[config.mk]
export PLATFORM = ihp-sg13g2
export DESIGN_NAME = vga_timing_gen_flat
export DESIGN_NICKNAME = d
export VERILOG_FILES = /design/src/rtl/vga_timing_gen_if.sv /design/src/rtl/vga_timing_gen.sv /design/src/flat_wrapper.sv
export SDC_FILE = /design/constraint.sdc
export NUM_CORES = 1
export LEC_CHECK = 0
export ABC_AREA = 1
export BUFFER_PORTS_ARGS = -buffer_cell sg13g2_buf_2
export CORE_MARGIN = 24
export CORE_UTILIZATION = 31
export CTS_CLUSTER_SIZE = 6
export DETAILED_ROUTE_END_ITERATION = 10
export HOLD_SLACK_MARGIN = 0.02
export PLACE_DENSITY = 0.47
export SYNTH_ARGS = -nofsm -noshare
export SYNTH_HDL_FRONTEND = slang
export SYNTH_SLANG_ARGS = --single-unit
[constraint.sdc]
create_clock -name clk -period 3 [get_ports clk]
set_clock_uncertainty 0.1 [all_clocks]
set_input_delay 0.45 -clock clk [delete_from_list [all_inputs] [get_ports clk]]
set_output_delay 0.45 -clock clk [all_outputs]
set_load 0.02 [all_outputs]
[src/rtl/vga_timing_gen_if.sv]
// Raster bundle between the VGA timing generator and the pixel renderer.
// The generator drives position, decodes and pin outputs; the renderer returns rgbIn.
interface vga_timing_gen_if;
   logic        pixEn;
   logic [9:0]  hCount;
   logic [9:0]  vCount;
   logic        bright;
   logic        lineStart;
   logic        frameStart;
   logic [15:0] frameCount;
   logic [11:0] rgbIn;
   logic [11:0] rgbOut;
   logic        hSync;
   logic        vSync;

   modport master (
      output pixEn, hCount, vCount, bright, lineStart, frameStart, frameCount,
      output rgbOut, hSync, vSync,
      input  rgbIn
   );

   modport slave (
      input  pixEn, hCount, vCount, bright, lineStart, frameStart, frameCount,
      input  rgbOut, hSync, vSync,
      output rgbIn
   );
endinterface

[src/rtl/vga_timing_gen.sv]
// 640x480@60 VGA raster generator: pixel-rate strobe, h/v counters, window decodes,
// and a one-pixel-delayed output stage that blanks renderer colour and drives the syncs.
module vga_timing_gen #(
   parameter int CLK_DIV     = 4,
   parameter int H_TOTAL     = 800,
   parameter int H_SYNC      = 96,
   parameter int H_VIS_START = 144,
   parameter int H_VIS_END   = 783,
   parameter int V_TOTAL     = 525,
   parameter int V_SYNC      = 2,
   parameter int V_VIS_START = 35,
   parameter int V_VIS_END   = 514
) (
   input logic              clk,
   input logic              rst_n,
   vga_timing_gen_if.master vga
);
   // A one-bit divider that never leaves zero keeps pixEn tied high when CLK_DIV is 1.
   localparam int DIV_W = (CLK_DIV > 1) ? $clog2(CLK_DIV) : 1;
   localparam logic [DIV_W-1:0] DIV_LAST = DIV_W'(CLK_DIV - 1);
   localparam logic [9:0] H_LAST  = 10'(H_TOTAL - 1);
   localparam logic [9:0] V_LAST  = 10'(V_TOTAL - 1);
   localparam logic [9:0] H_SYN_C = 10'(H_SYNC);
   localparam logic [9:0] V_SYN_C = 10'(V_SYNC);
   localparam logic [9:0] H_VS_C  = 10'(H_VIS_START);
   localparam logic [9:0] H_VE_C  = 10'(H_VIS_END);
   localparam logic [9:0] V_VS_C  = 10'(V_VIS_START);
   localparam logic [9:0] V_VE_C  = 10'(V_VIS_END);

   logic [DIV_W-1:0] div_q, div_d;
   logic [9:0]       h_q, h_d;
   logic [9:0]       v_q, v_d;
   logic [15:0]      frame_q, frame_d;
   logic [11:0]      rgb_q, rgb_d;
   logic             hsync_q, hsync_d;
   logic             vsync_q, vsync_d;
   logic             pix_en_s;
   logic             bright_s;

   assign pix_en_s = (div_q == DIV_LAST);
   assign bright_s = (h_q >= H_VS_C) && (h_q <= H_VE_C) &&
                     (v_q >= V_VS_C) && (v_q <= V_VE_C);

   // Next-state logic for divider, raster counters and the pin stage.
   always_comb begin
      div_d   = div_q;
      h_d     = h_q;
      v_d     = v_q;
      frame_d = frame_q;
      rgb_d   = rgb_q;
      hsync_d = hsync_q;
      vsync_d = vsync_q;

      if (pix_en_s) begin
         div_d = '0;
      end else begin
         div_d = div_q + DIV_W'(1);
      end

      if (pix_en_s) begin
         if (h_q == H_LAST) begin
            h_d = 10'd0;
            if (v_q == V_LAST) begin
               v_d     = 10'd0;
               frame_d = frame_q + 16'd1;
            end else begin
               v_d = v_q + 10'd1;
            end
         end else begin
            h_d = h_q + 10'd1;
         end
         // Pin stage samples the pixel being left, so it trails the counters by one pixel.
         rgb_d   = bright_s ? vga.rgbIn : 12'h000;
         hsync_d = (h_q >= H_SYN_C);
         vsync_d = (v_q >= V_SYN_C);
      end else begin
         h_d = h_q;
      end
   end

   // State registers with synchronous active-low reset.
   always_ff @(posedge clk) begin
      if (!rst_n) begin
         div_q   <= '0;
         h_q     <= 10'd0;
         v_q     <= 10'd0;
         frame_q <= 16'd0;
         rgb_q   <= 12'h000;
         hsync_q <= 1'b1;
         vsync_q <= 1'b1;
      end else begin
         div_q   <= div_d;
         h_q     <= h_d;
         v_q     <= v_d;
         frame_q <= frame_d;
         rgb_q   <= rgb_d;
         hsync_q <= hsync_d;
         vsync_q <= vsync_d;
      end
   end

   assign vga.pixEn      = pix_en_s;
   assign vga.hCount     = h_q;
   assign vga.vCount     = v_q;
   assign vga.bright     = bright_s;
   assign vga.lineStart  = (h_q == 10'd0);
   assign vga.frameStart = (h_q == 10'd0) && (v_q == 10'd0);
   assign vga.frameCount = frame_q;
   assign vga.rgbOut     = rgb_q;
   assign vga.hSync      = hsync_q;
   assign vga.vSync      = vsync_q;
endmodule

[src/flat_wrapper.sv]
// flat-port wrapper written by rule: the top's interface ports become plain ports
module vga_timing_gen_flat 
#(
   parameter int CLK_DIV     = 4,
   parameter int H_TOTAL     = 800,
   parameter int H_SYNC      = 96,
   parameter int H_VIS_START = 144,
   parameter int H_VIS_END   = 783,
   parameter int V_TOTAL     = 525,
   parameter int V_SYNC      = 2,
   parameter int V_VIS_START = 35,
   parameter int V_VIS_END   = 514
)
  (clk, rst_n, vga_pixEn, vga_hCount, vga_vCount, vga_bright, vga_lineStart, vga_frameStart, vga_frameCount, vga_rgbOut, vga_hSync, vga_vSync, vga_rgbIn);
  vga_timing_gen_if vga_i ();
  input logic clk;
  input logic rst_n;
  output wire logic [$bits(vga_i.pixEn)-1:0] vga_pixEn;
  output wire logic [$bits(vga_i.hCount)-1:0] vga_hCount;
  output wire logic [$bits(vga_i.vCount)-1:0] vga_vCount;
  output wire logic [$bits(vga_i.bright)-1:0] vga_bright;
  output wire logic [$bits(vga_i.lineStart)-1:0] vga_lineStart;
  output wire logic [$bits(vga_i.frameStart)-1:0] vga_frameStart;
  output wire logic [$bits(vga_i.frameCount)-1:0] vga_frameCount;
  output wire logic [$bits(vga_i.rgbOut)-1:0] vga_rgbOut;
  output wire logic [$bits(vga_i.hSync)-1:0] vga_hSync;
  output wire logic [$bits(vga_i.vSync)-1:0] vga_vSync;
  input wire logic [$bits(vga_i.rgbIn)-1:0] vga_rgbIn;
  assign vga_pixEn = vga_i.pixEn;
  assign vga_hCount = vga_i.hCount;
  assign vga_vCount = vga_i.vCount;
  assign vga_bright = vga_i.bright;
  assign vga_lineStart = vga_i.lineStart;
  assign vga_frameStart = vga_i.frameStart;
  assign vga_frameCount = vga_i.frameCount;
  assign vga_rgbOut = vga_i.rgbOut;
  assign vga_hSync = vga_i.hSync;
  assign vga_vSync = vga_i.vSync;
  assign vga_i.rgbIn = vga_rgbIn;
  vga_timing_gen #(.CLK_DIV(CLK_DIV), .H_TOTAL(H_TOTAL), .H_SYNC(H_SYNC), .H_VIS_START(H_VIS_START), .H_VIS_END(H_VIS_END), .V_TOTAL(V_TOTAL), .V_SYNC(V_SYNC), .V_VIS_START(V_VIS_START), .V_VIS_END(V_VIS_END)) u_core (.clk(clk), .rst_n(rst_n), .vga(vga_i));
endmodule
Word-level counts from Yosys, hierarchy flattened

Cells that the tools add are included.

Magnitude comparators: 6
Add/subtract/negate cells: 4
Reductions and logical operators: 9
Equal/unequal tests: 3
Bitwise gates (word level): 1
Multiplexer cells: 3

Operator list:

| kind                                                 | count |
|---|---|
| adder 10 x 1 -> 10 bit, second input constant        | 2 |
| equality test 10 bit, second input constant          | 2 |
| <= comparator 10 bit, second input constant          | 2 |
| logical NOT 10 bit                                   | 2 |
| two-way mux 10 bit                                   | 2 |
| adder 16 x 1 -> 16 bit, second input constant        | 1 |
| two-way mux 12 bit                                   | 1 |
| >= comparator 10 x 2 -> 1 bit, second input constant | 1 |
| >= comparator 10 x 6 -> 1 bit, second input constant | 1 |
| >= comparator 10 x 7 -> 1 bit, second input constant | 1 |
| >= comparator 10 x 8 -> 1 bit, second input constant | 1 |
| logical AND 1 bit                                    | 4 |
| AND reduction 3 bit                                  | 1 |
| adder 2 x 1 -> 2 bit, second input constant          | 1 |
| equality test 2 bit, second input constant           | 1 |
| AND reduction 2 bit                                  | 1 |
| OR reduction 2 bit                                   | 1 |
| inverter 1 bit                                       | 1 |

Bits of input ports: 14
Register bits after elaboration: 52
Output and inout bits: 54

Depth between registers and ports, before layout

Gate-level depths: netlist of the first run.

Depth after elaboration: 5
Depth in mapped cells: 13

Worst setup path after synthesis of the first run

OpenSTA, ideal clock, no wires.

Path kind: flip-flop to output port
Start: register u_core.h_q[6], in the netlist u_core.vga.hCount[6]
End: output port vga_frameStart
Stages on the path, launching flop included: 6
Buffers on the path: 0
Setup slack: 1,320 ps
Data required time: 2,450 ps
Data arrival time: 1,130 ps
Cell sequence: dfrbpq_1 > nand2b_1 > nor2_1 > nand4_1 > nor4_1 > and3_1

Word-level cells in the longest chain between the ends: 2

RTL lines:

| item                     | RTL line              | source |
|---|---|---|
| start: declaration       | vga_timing_gen.sv:31  | `logic [9:0] h_q, h_d;` |
| start signal: assignment | vga_timing_gen.sv:85  | `h_q <= 10'd0;` |
| start signal: assignment | vga_timing_gen.sv:93  | `h_q <= h_d;` |
| logical NOT 10 bit       | --                    |  |
| named net vga_lineStart  | flat_wrapper.sv:22    | `output wire logic [$bits(vga_i.lineStart)-1:0] vga_lineStart;` |
| logical AND 1 bit        | vga_timing_gen.sv:107 | `assign vga.frameStart = (h_q == 10'd0) && (v_q == 10'd0);` |
| end: declaration         | flat_wrapper.sv:23    | `output wire logic [$bits(vga_i.frameStart)-1:0] vga_frameStart;` |

The timed path passes the listed nets, and every way through them passes these cells.

Worst setup path after layout of the first run

Start: register u_core.v_q[5], in the netlist u_core.vga.vCount[5]
End: output port vga_bright

Word-level cells in the longest chain between the ends: 3

RTL lines:

| item                          | RTL line             | source |
|---|---|---|
| start: declaration            | vga_timing_gen.sv:32 | `logic [9:0] v_q, v_d;` |
| start signal: assignment      | vga_timing_gen.sv:94 | `v_q <= v_d;` |
| >= comparator 10 x 6 -> 1 bit | vga_timing_gen.sv:42 | `(v_q >= V_VS_C) && (v_q <= V_VE_C);` |
| logical AND 1 bit             | vga_timing_gen.sv:41 | `assign bright_s = (h_q >= H_VS_C) && (h_q <= H_VE_C) &&` |
| logical AND 1 bit (*)         | vga_timing_gen.sv:42 |  |
| end: declaration              | flat_wrapper.sv:21   | `output wire logic [$bits(vga_i.bright)-1:0] vga_bright;` |

Every way passes the cells marked *; elsewhere a longest branch is shown, timed or not.

==> impl_metrics.env, run 1 <==
export IMPL_hold_end="u_core.div_q[0]"
export IMPL_max_freq_mhz=511
export IMPL_drv_slew=0
export IMPL_place_congestion=0.530
export IMPL_area_growth_pct=25.1
export IMPL_worst_setup_path_end_kind="output pin"
export IMPL_synth_area_per_cell_um2=15.5
export IMPL_core_area_um2=14200
export IMPL_reg2reg_depth=9
export IMPL_yosysWarnings=1
export IMPL_worstHoldStart="u_core.div_q[0]"
export IMPL_portBuffers=67
export IMPL_wl_metal3_mm=4.42
export IMPL_root_buffer="buf_4"
export IMPL_vias_per_cell=5.14
export IMPL_drv_fanout=0
export IMPL_drt_iter0_drc=114
export IMPL_tns_ps=0
export IMPL_instances_no_fill=428
export IMPL_final_util_pct=40.2
export IMPL_path_max_fanout=6
export IMPL_ir_drop_mv=1.70
export IMPL_drc=0
export IMPL_power_density_nw_per_um2=218
export IMPL_dp_hpwl_mm=7.78
export IMPL_crit_path_start_kind="register"
export IMPL_grt_remaining_overflow=0
export IMPL_syn_cell_area_um2=4560
export IMPL_ant_nets=0
export IMPL_die_w_um=169
export IMPL_outcome="complete, no violations"
export IMPL_htree_levels=3
export IMPL_grt_setup_unrepaired="false"
export IMPL_hold_depth=1
export IMPL_finalWirelength_mm=9.41
export IMPL_first_pass_iters=4
export IMPL_ys_ff_latch=52
export IMPL_syn_instance_count=295
export IMPL_wl_metal4_um=64
export IMPL_r2r_start="u_core.vga.hCount[8]"
export IMPL_hold_path_class="register to register"
export IMPL_relSlewSlack_pct=86.6
export IMPL_die_h_um=169
export IMPL_routedWlPerCell_um=22.0
export IMPL_worstMarginPinSlew_ps=335
export IMPL_cts_buffers=9
export IMPL_nWellTaps=0
export IMPL_r2r_setup_slack_ps=1260
export IMPL_ys_seq_area_share_pct=55.9
export IMPL_setup_viol=0
export IMPL_grt_pass1_wl_mm=14.8
export IMPL_final_period_utilization_pct=65.3
export IMPL_cts_sinks=52
export IMPL_drt_metal2_wl_mm=4.93
export IMPL_timing_rr_end="u_core.vga.frameCount[15]"
export IMPL_setup_worst_path_start="u_core.vga.vCount[5]"
export IMPL_cts_hold_buf=0
export IMPL_cts_buffer_depth=2
export IMPL_cts_repair_resized=0
export IMPL_yosysUniqueCellTypes=28
export IMPL_clk_latency_ps=230
export IMPL_placedCellCount=415
export IMPL_die_area_um2=28600
export IMPL_start_util_pct=32.2
export IMPL_cts_tree="built"
export IMPL_power_w=0.00124
export IMPL_nets=440
export IMPL_std_cell_rows=31
export IMPL_ios=68
export IMPL_maxCapViolations=0
export IMPL_required_ps=2450
export IMPL_grt_antenna_before_repair=0
export IMPL_hold_slack_ps=180
export IMPL_final_hold_viol_count=0
export IMPL_insertedDiodeCount=0
export IMPL_path_class="register to output pin"
export IMPL_clk_pin_slew_ps=50
export IMPL_grt_pass1_vias=2330
export IMPL_min_period_ps=1960
export IMPL_grt_usage_pct=4.64
export IMPL_leakagePower_nw=548
export IMPL_cts_setup_buffers=0
export IMPL_vias=2202
export IMPL_drive_gt1_share_pct=20.1
export IMPL_grt_max_degree=9
export IMPL_worstPathArrival_ps=1410
## sequential cells by signal, summed over array words and instances (netlist names)
register	count
u_core.div_q	2
u_core.vga.frameCount	16
u_core.vga.hCount	10
u_core.vga.hSync	1
u_core.vga.rgbOut	12
u_core.vga.vCount	10
u_core.vga.vSync	1
## cells by family after synthesis
group                     synth area share, %
and+or+nand+nor                          29.2
DFF                                      55.9
buffers and inverters                    6.53
AOI/OAI and AO/OA                        6.85
xor gates and xnor gates                0.955
muxes                                   0.398
other                                   0.159
## worst max-delay path, stage by stage (launching register included)
cell and delay [ps]:
dfrbpq_1 200, inv_1 110, nand2_1 100, nor4_1 240
nand3b_1 160, nand3_1 70, and2_1 160, buf_2 140
## metrics by stage
step / instance area [um^2] / setup WS, ps
after floorplan: 4930 / 1320
after global placement: 5550 / 1250
after detailed placement: 5550 / 1250
after CTS: 5700 / 1040
after global routing: 5700 / 883
final: 5700 / 1040
## synth_stat cells, drive strengths merged
cell type   n  area [um^2]
dfrbpq     52         2550
inv        46          254
nor2       44          323
nand2      32          243
nor3       30          287
o21ai      18          163
nand3      17          154
a21oi      11         99.8
nor2b       8         76.2
nand4       7         76.2
buf         6         43.5
and3        4         50.8
nor4        4         54.4
and2        3         27.2
nand2b      3         27.2
xnor2       3         43.5
a22oi       2         21.7
a21o        1         12.7
a221oi      1         14.5
mux2        1         18.1
nand3b      1         12.7
tiehi       1         7.26
## worst max path at each step
stage                                            to  cells after the start
final                                    vga_bright                      7
after global routing                     vga_bright                      7
after CTS                                vga_bright                      7
after detailed placement  u_core.vga.frameCount[15]                      9
after global placement    u_core.vga.frameCount[15]                      9
after floorplan                      vga_frameStart                      5
## cells in the final DEF, fill, tap and decap left out, drive strengths merged
| cell type | synthesis | final |
|---|---|---|
| xnor2 | 3 | 3 |
| inv | 46 | 50 |
| nor2 | 44 | 44 |
| mux2 | 1 | 1 |
| nor3 | 30 | 30 |
| o21ai | 18 | 18 |
| nor2b | 8 | 8 |
| buf | 6 | 84 |
| nor4 | 4 | 4 |
| a221oi | 1 | 1 |
| tiehi | 1 | 52 |
| nand2b | 3 | 3 |
| a22oi | 2 | 2 |
| nand2 | 32 | 32 |
| and3 | 4 | 4 |
| nand3b | 1 | 1 |
| nand3 | 17 | 17 |
| a21o | 1 | 1 |
| and2 | 3 | 3 |
| nand4 | 7 | 7 |
| a21oi | 11 | 11 |
| dfrbpq | 52 | 52 |
## per-layer routing
metal / vias up / track usage [%] / part of all wire (%)
Metal2: 970 / 11.0 / 52
Metal1: 1216 / - / -
Metal3: 16 / 7.85 / 47
Metal4: 0 / 0 / 0.68
Metal5: - / 0 / 0
## power breakdown
group          internal, W  switching, W
combinational    0.0000117     0.0000264
sequential        0.000936    0.00000210
clock             0.000115      0.000150
## cell type report
class	instances	area (um^2)
Fill cell	907	8470
Sequential cell	52	2550
Multi-Input combinational cell	190	1710
Inverter	46	254
Clock inverter	4	21.8
Tie cell	52	377
Timing Repair Buffer	75	666
Clock buffer	9	131
(Power assumes the default switching activity.)
==> inputs of run 2 (changes only) <==
--- a/config.mk
+++ b/config.mk
@@ -5,7 +5,7 @@
 export SDC_FILE = /design/constraint.sdc
 export NUM_CORES = 1
 export LEC_CHECK = 0
-export ABC_AREA = 1
+export ABC_AREA = 0
 export BUFFER_PORTS_ARGS = -buffer_cell sg13g2_buf_2
 export CORE_MARGIN = 24
 export CORE_UTILIZATION = 31
==> constraint.sdc (replaced) <==
create_clock -name clk -period 1.9 [get_ports clk]
set_clock_uncertainty 0.1 [all_clocks]
set_input_delay 0.285 -clock clk [delete_from_list [all_inputs] [get_ports clk]]
set_output_delay 0.285 -clock clk [all_outputs]
set_load 0.02 [all_outputs]
==> run 2 against run 1 <==
Global-route usage is 0.18 points lower. Via count is 1.0% lower. Largest cell class unchanged. Highest routed layer unchanged. Utilization is 1.0 points lower. Clock power is 60% higher. Wire length is 3.7% higher. First-iteration DRC count is 25% higher.
==> impl_metrics.env, run 2 <==
export IMPL_regArea_um2=2550
export IMPL_clk_latency_ps=230
export IMPL_core_area_um2=15100
export IMPL_drv_slew=0
export IMPL_cts_repair_resized=0
export IMPL_power_density_nw_per_um2=332
export IMPL_synth_common_cells="52 x dfrbpq_1, 33 x nor2_1, 26 x nand2_1"
export IMPL_synth_mux_area_share_pct=0.373
export IMPL_grt_usage_pct=4.46
export IMPL_synth_compound_area_share_pct=6.64
export IMPL_root_buffer="buf_4"
export IMPL_routedWlPerCell_um=23.3
export IMPL_synth_area_leaders="dfrbpq_1 52%, nor2_1 4.9%, xnor2_1 4.8%"
export IMPL_cts_sinks=52
export IMPL_nWellTaps=0
export IMPL_yosysWarnings=1
export IMPL_worstMarginPinSlew_ps=306
export IMPL_grt_setup_unrepaired="false"
export IMPL_layout_common_cells="67 x buf_2, 52 x dfrbpq_1, 52 x tiehi, 33 x nor2_1, 26 x nand2_1"
export IMPL_nFillCells=1004
export IMPL_multi_input_area_um2=2020
export IMPL_outcome="complete, no violations"
export IMPL_path_max_fanout=6
export IMPL_synthSimpleGateAreaFrac_pct=26.5
export IMPL_wl_metal4_um=47
export IMPL_hold_path_class="input pin to register"
export IMPL_worstPathArrival_ps=1300
export IMPL_dp_hpwl_mm=7.75
export IMPL_synth_area_per_cell_um2=16.9
export IMPL_required_ps=1510
export IMPL_ir_drop_mv=3.80
export IMPL_grt_max_degree=9
export IMPL_std_cell_rows=32
export IMPL_largest_reg_flops=16
export IMPL_wl_metal3_mm=4.34
export IMPL_die_h_um=173
export IMPL_vias=2179
export IMPL_relSlewSlack_pct=87.8
export IMPL_nets=431
export IMPL_vias_per_cell=5.20
export IMPL_drv_fanout=0
export IMPL_grt_pass1_wl_mm=15.1
export IMPL_setup_viol=0
export IMPL_final_hold_viol_count=0
export IMPL_finalWirelength_mm=9.76
export IMPL_final_period_utilization_pct=88.9
export IMPL_insertedDiodeCount=0
export IMPL_clk_pin_slew_ps=50
export IMPL_min_period_ps=1690
export IMPL_ios=68
export IMPL_top_layer="Metal4"
export IMPL_drt_iter0_drc=142
export IMPL_drt_metal2_wl_mm=5.37
export IMPL_path_delay_family="simple AND/OR/NAND/NOR gates"
export IMPL_cts_tree="built"
export IMPL_synth_most_common_cell="dfrbpq_1"
export IMPL_cts_buffer_depth=2
export IMPL_yosysTopAreaCell="dfrbpq_1"
export IMPL_cpPeakStageDelay_ps=230
export IMPL_drc=0
export IMPL_synth_xor_area_share_pct=8.06
export IMPL_cp_cell_sequence="or3_1, or2_1, or4_1, nor3_1, buf_2"
export IMPL_grt_pass1_vias=2286
export IMPL_die_area_um2=30000
export IMPL_max_freq_mhz=592
export IMPL_cts_hold_buf=0
export IMPL_hold_slack_ps=117
export IMPL_place_congestion=0.484
export IMPL_timing_critical_path_buf_inv=1
export IMPL_first_pass_iters=4
export IMPL_portBuffers=67
export IMPL_syn_instance_count=288
export IMPL_final_util_pct=39.2
export IMPL_path_class="register to output pin"
export IMPL_crit_path_start_kind="register"
export IMPL_worst_setup_path_end_kind="output pin"
export IMPL_synthFlopType="dfrbpq_1"
export IMPL_area_growth_pct=21.8
export IMPL_grt_remaining_overflow=0
export IMPL_yosysUniqueCellTypes=33
export IMPL_synth_top_area_share_pct=52.4
export IMPL_grt_antenna_before_repair=0
export IMPL_ys_ff_latch=52
export IMPL_cts_setup_buffers=0
export IMPL_start_util_pct=32.2
export IMPL_maxCapViolations=0
export IMPL_synth_comb_area_leader="simple AND/OR/NAND/NOR gates"
export IMPL_cts_buffers=9
export IMPL_ys_seq_area_share_pct=52.4
export IMPL_tns_ps=0
export IMPL_ant_nets=0
export IMPL_syn_cell_area_um2=4860
export IMPL_worst_path_max_delay_cell="dfrbpq_1"
export IMPL_power_w=0.00196
export IMPL_mostFrequentLayoutCell="buf_2"
export IMPL_die_w_um=173
export IMPL_drive_gt1_share_pct=18.9
export IMPL_htree_levels=3
export IMPL_leakagePower_nw=584
[run 2: cell types whose count changed in the layout (fill, tap and decap cells not counted), moves of 6 or more]
cell,previous run,this run
xor2_1,0,11
xnor2_1,3,16
or3_1,0,9
nor3_1,28,9
nor2_1,43,33
inv_1,48,25
nand4_1,7,15
and4_1,0,6
nand3_1,17,10
[run 2: final cells by class]
cell class	count	share of cell area, %
clock buffer	9	2.21
clock inverter	4	0.368
inverter	22	2.05
multi-input combinational	200	34.1
sequential	52	43.0
tie	52	6.37
timing repair buffer	80	11.9
[run 2: kinds of logic (layout without fill, tap and decap cells)]
| group | after synthesis | count (layout) |
|---|---|---|
| AOI/OAI and AO/OA | 35 | 35 |
| xor gates and xnor gates | 27 | 27 |
| DFF | 52 | 52 |
| and+or+nand+nor | 137 | 137 |
| buffers and inverters | 35 | 115 |
| muxes | 1 | 1 |
| other | 1 | 52 |
[run 2: worst register-to-register path: cells and delay by family (launching register included)]
| kind | cells | stage delay (ps) |
|---|---|---|
| simple gates | 4 | 890 |
| flops | 1 | 250 |
| buf+inv | 1 | 170 |
| compound gates | 1 | 70 |
[run 2: report_power, final]
part	internal, W	switching (W)	total, W
logic	0.0000194	0.0000400	0.0000594
clock network	0.000181	0.000242	0.000423
registers	0.00148	0.00000455	0.00148
[run 2: path summary, 6_finish.rpt]
kind,slack (ps),cells after the start,startpoint,to
worst max-delay path,210,5,u_core.vga.vCount[6],vga_frameStart
worst min-delay path,120,3,vga_rgbIn[7],u_core.vga.rgbOut[7]
worst max register to register,300,6,u_core.vga.hCount[8],u_core.vga.frameCount[10]
worst min register to register,180,2,u_core.vga.rgbOut[4],u_core.vga.rgbOut[4]
[run 2: metal layers]
layer,vias up,global-route usage (%)
Metal2,940,10.9
Metal5,-,0
Metal4,0,0
Metal1,1224,-
Metal3,15,7.31
[run 2: metrics by stage]
stage | instances | instance area, um^2 | setup WS (ps)
floorplan | 339 | 5230 | 507
global placement | 406 | 5770 | 346
detailed placement | 406 | 5770 | 297
CTS | 419 | 5920 | 144
global route | 419 | 5920 | 56.6
finish | 419 | 5920 | 211
==> inputs of run 3 (changes only) <==
--- a/config.mk
+++ b/config.mk
@@ -8,11 +8,11 @@
 export ABC_AREA = 0
 export BUFFER_PORTS_ARGS = -buffer_cell sg13g2_buf_2
 export CORE_MARGIN = 24
-export CORE_UTILIZATION = 31
+export CORE_UTILIZATION = 30
 export CTS_CLUSTER_SIZE = 6
 export DETAILED_ROUTE_END_ITERATION = 10
 export HOLD_SLACK_MARGIN = 0.02
-export PLACE_DENSITY = 0.47
+export PLACE_DENSITY = 0.46
 export SYNTH_ARGS = -nofsm -noshare
 export SYNTH_HDL_FRONTEND = slang
 export SYNTH_SLANG_ARGS = --single-unit
==> run 3 against run 2 <==
Wire length up 1.9%. Non-clock buffer count up 2. Power up 0.16%. Die area up 2.4%.
==> impl_metrics.env, run 3 (same netlist as run 2, synthesis figures left out) <==
export IMPL_outcome="complete, no violations"
export IMPL_path_delay_family="simple AND/OR/NAND/NOR gates"
export IMPL_timing_critical_path_buf_inv=1
export IMPL_wl_metal3_mm=4.43
export IMPL_layout_common_cells="67 x buf_2, 52 x dfrbpq_1, 52 x tiehi, 33 x nor2_1, 26 x nand2_1"
export IMPL_cp_cell_sequence="or3_1, or2_1, or4_1, nor3_1, buf_2"
export IMPL_worst_setup_path_end_kind="output pin"
export IMPL_p_switching_w=0.000289
export IMPL_wl_metal4_um=18
export IMPL_cts_buffer_depth=2
export IMPL_cts_sinks=52
export IMPL_hold_path_class="input pin to register"
export IMPL_grt_setup_unrepaired="false"
export IMPL_dp_hpwl_mm=7.95
export IMPL_drv_slew=0
export IMPL_cts_buffers=9
export IMPL_ios=68
export IMPL_largest_reg_flops=16
export IMPL_r2r_start="u_core.vga.hCount[8]"
export IMPL_cts_hold_buf=0
export IMPL_core_area_um2=15900
export IMPL_portBuffers=67
export IMPL_die_area_um2=30700
export IMPL_leakagePower_nw=634
export IMPL_path_class="register to output pin"
export IMPL_die_h_um=175
export IMPL_crit_path_start_kind="register"
export IMPL_start_util_pct=30.6
export IMPL_cts_tree="built"
export IMPL_vias=2197
export IMPL_final_hold_viol_count=0
export IMPL_path_max_fanout=6
export IMPL_comb_power_share_pct=3.1
export IMPL_insertedDiodeCount=0
export IMPL_drt_iter0_drc=55
export IMPL_clk_pin_slew_ps=50
export IMPL_nets=433
export IMPL_grt_remaining_overflow=0
export IMPL_root_buffer="buf_4"
export IMPL_std_cell_rows=33
export IMPL_finalWirelength_mm=9.95
export IMPL_final_period_utilization_pct=88.2
export IMPL_drc=0
export IMPL_grt_pass1_wl_mm=15.5
export IMPL_die_w_um=175
export IMPL_vias_per_cell=5.22
export IMPL_final_util_pct=37.4
export IMPL_crit_cells=5
export IMPL_worstMarginPinSlew_ps=286
export IMPL_power_density_nw_per_um2=332
export IMPL_min_period_ps=1680
export IMPL_grt_antenna_before_repair=0
export IMPL_ir_drop_mv=5.71
export IMPL_drv_fanout=0
export IMPL_cp_endpoint="vga_frameStart"
export IMPL_cts_repair_resized=0
export IMPL_worstPathArrival_ps=1290
export IMPL_p_int_w=0.00168
export IMPL_cpPeakStageDelay_ps=230
export IMPL_ant_nets=0
export IMPL_htree_levels=3
export IMPL_swShare_pct=14.7
export IMPL_timing_rr_end="u_core.vga.frameCount[10]"
export IMPL_pwr_share_clk_pct=21.6
export IMPL_relSlewSlack_pct=88.6
export IMPL_clk_latency_ps=230
export IMPL_tns_ps=0
export IMPL_mostFrequentLayoutCell="buf_2"
export IMPL_seqPwrFrac_pct=75.3
export IMPL_grt_usage_pct=4.50
export IMPL_grt_max_degree=9
export IMPL_setup_worst_path_start="u_core.vga.vCount[6]"
export IMPL_required_ps=1510
export IMPL_max_freq_mhz=597
export IMPL_maxCapViolations=0
export IMPL_worst_path_max_delay_cell="dfrbpq_1"
export IMPL_reg2reg_depth=6
export IMPL_first_pass_iters=4
export IMPL_cts_setup_buffers=0
export IMPL_r2r_setup_slack_ps=360
export IMPL_place_congestion=0.507
export IMPL_grt_pass1_vias=2329
export IMPL_setup_viol=0
export IMPL_drive_gt1_share_pct=18.8
export IMPL_routedWlPerCell_um=23.6
export IMPL_nWellTaps=0
export IMPL_area_growth_pct=22.1
export IMPL_drt_metal2_wl_mm=5.50
run 3: cell types whose count changed in the layout (fill, tap and decap cells not counted), sizes merged:
cell  change
buf       +2
run 3: final cells by class:
cell class,instances,area [um^2]
fill,1058,9930
clock buffer,9,131
multi-input combinational,200,2020
tie,52,377
clock inverter,4,21.8
inverter,22,122
timing repair buffer,82,717
sequential,52,2550
run 3: worst min path at each step:
stage	slack (ps)	depth (start not counted)	from	to
2_1_floorplan	180	1	u_core.div_q[0]	u_core.div_q[0]
3_3_place_gp	170	2	u_core.vga.rgbOut[9]	u_core.vga.rgbOut[9]
3_5_place_dp	180	2	u_core.vga.rgbOut[4]	u_core.vga.rgbOut[4]
4_1_cts	100	3	vga_rgbIn[10]	u_core.vga.rgbOut[10]
5_1_grt	90	3	vga_rgbIn[6]	u_core.vga.rgbOut[6]
6_report	120	3	vga_rgbIn[11]	u_core.vga.rgbOut[11]
run 3: tightest hold or removal path, cell delays in order:
cell and delay, ps:
buf_2 60, inv_1 30, o21ai_1 50
run 3: per-stage QoR:
step | hold WS [ps] | cell area [um^2] | instances | setup WS, ps | power [W]
after global placement | 172 | 5780 | 408 | 394 | 0.00156
final | 123 | 5930 | 421 | 224 | 0.00197
after floorplan | 181 | 5230 | 339 | 507 | 0.00154
after global routing | 93.8 | 5930 | 421 | 119 | 0.00204
after CTS | 101 | 5930 | 421 | 194 | 0.00199
after detailed placement | 175 | 5780 | 408 | 346 | 0.00156
run 3: power groups by stage:
stage	clock (W)	combinational (W)	sequential, W
2_1_floorplan	0	0.0000337	0.00150
3_3_place_gp	0	0.0000607	0.00150
3_5_place_dp	0	0.0000606	0.00150
4_1_cts	0.000454	0.0000609	0.00148
5_1_grt	0.000495	0.0000698	0.00148
6_report	0.000426	0.0000603	0.00148
run 3: layer usage:
| layer | part of all wire (%) | global-route usage (%) | vias to the layer above |
|---|---|---|---|
| Metal1 | - | - | 1228 |
| Metal2 | 55 | 11.3 | 965 |
| Metal3 | 44 | 7.15 | 4 |
| Metal4 | 0.18 | 0 | 0 |
| Metal5 | 0 | 0 | - |
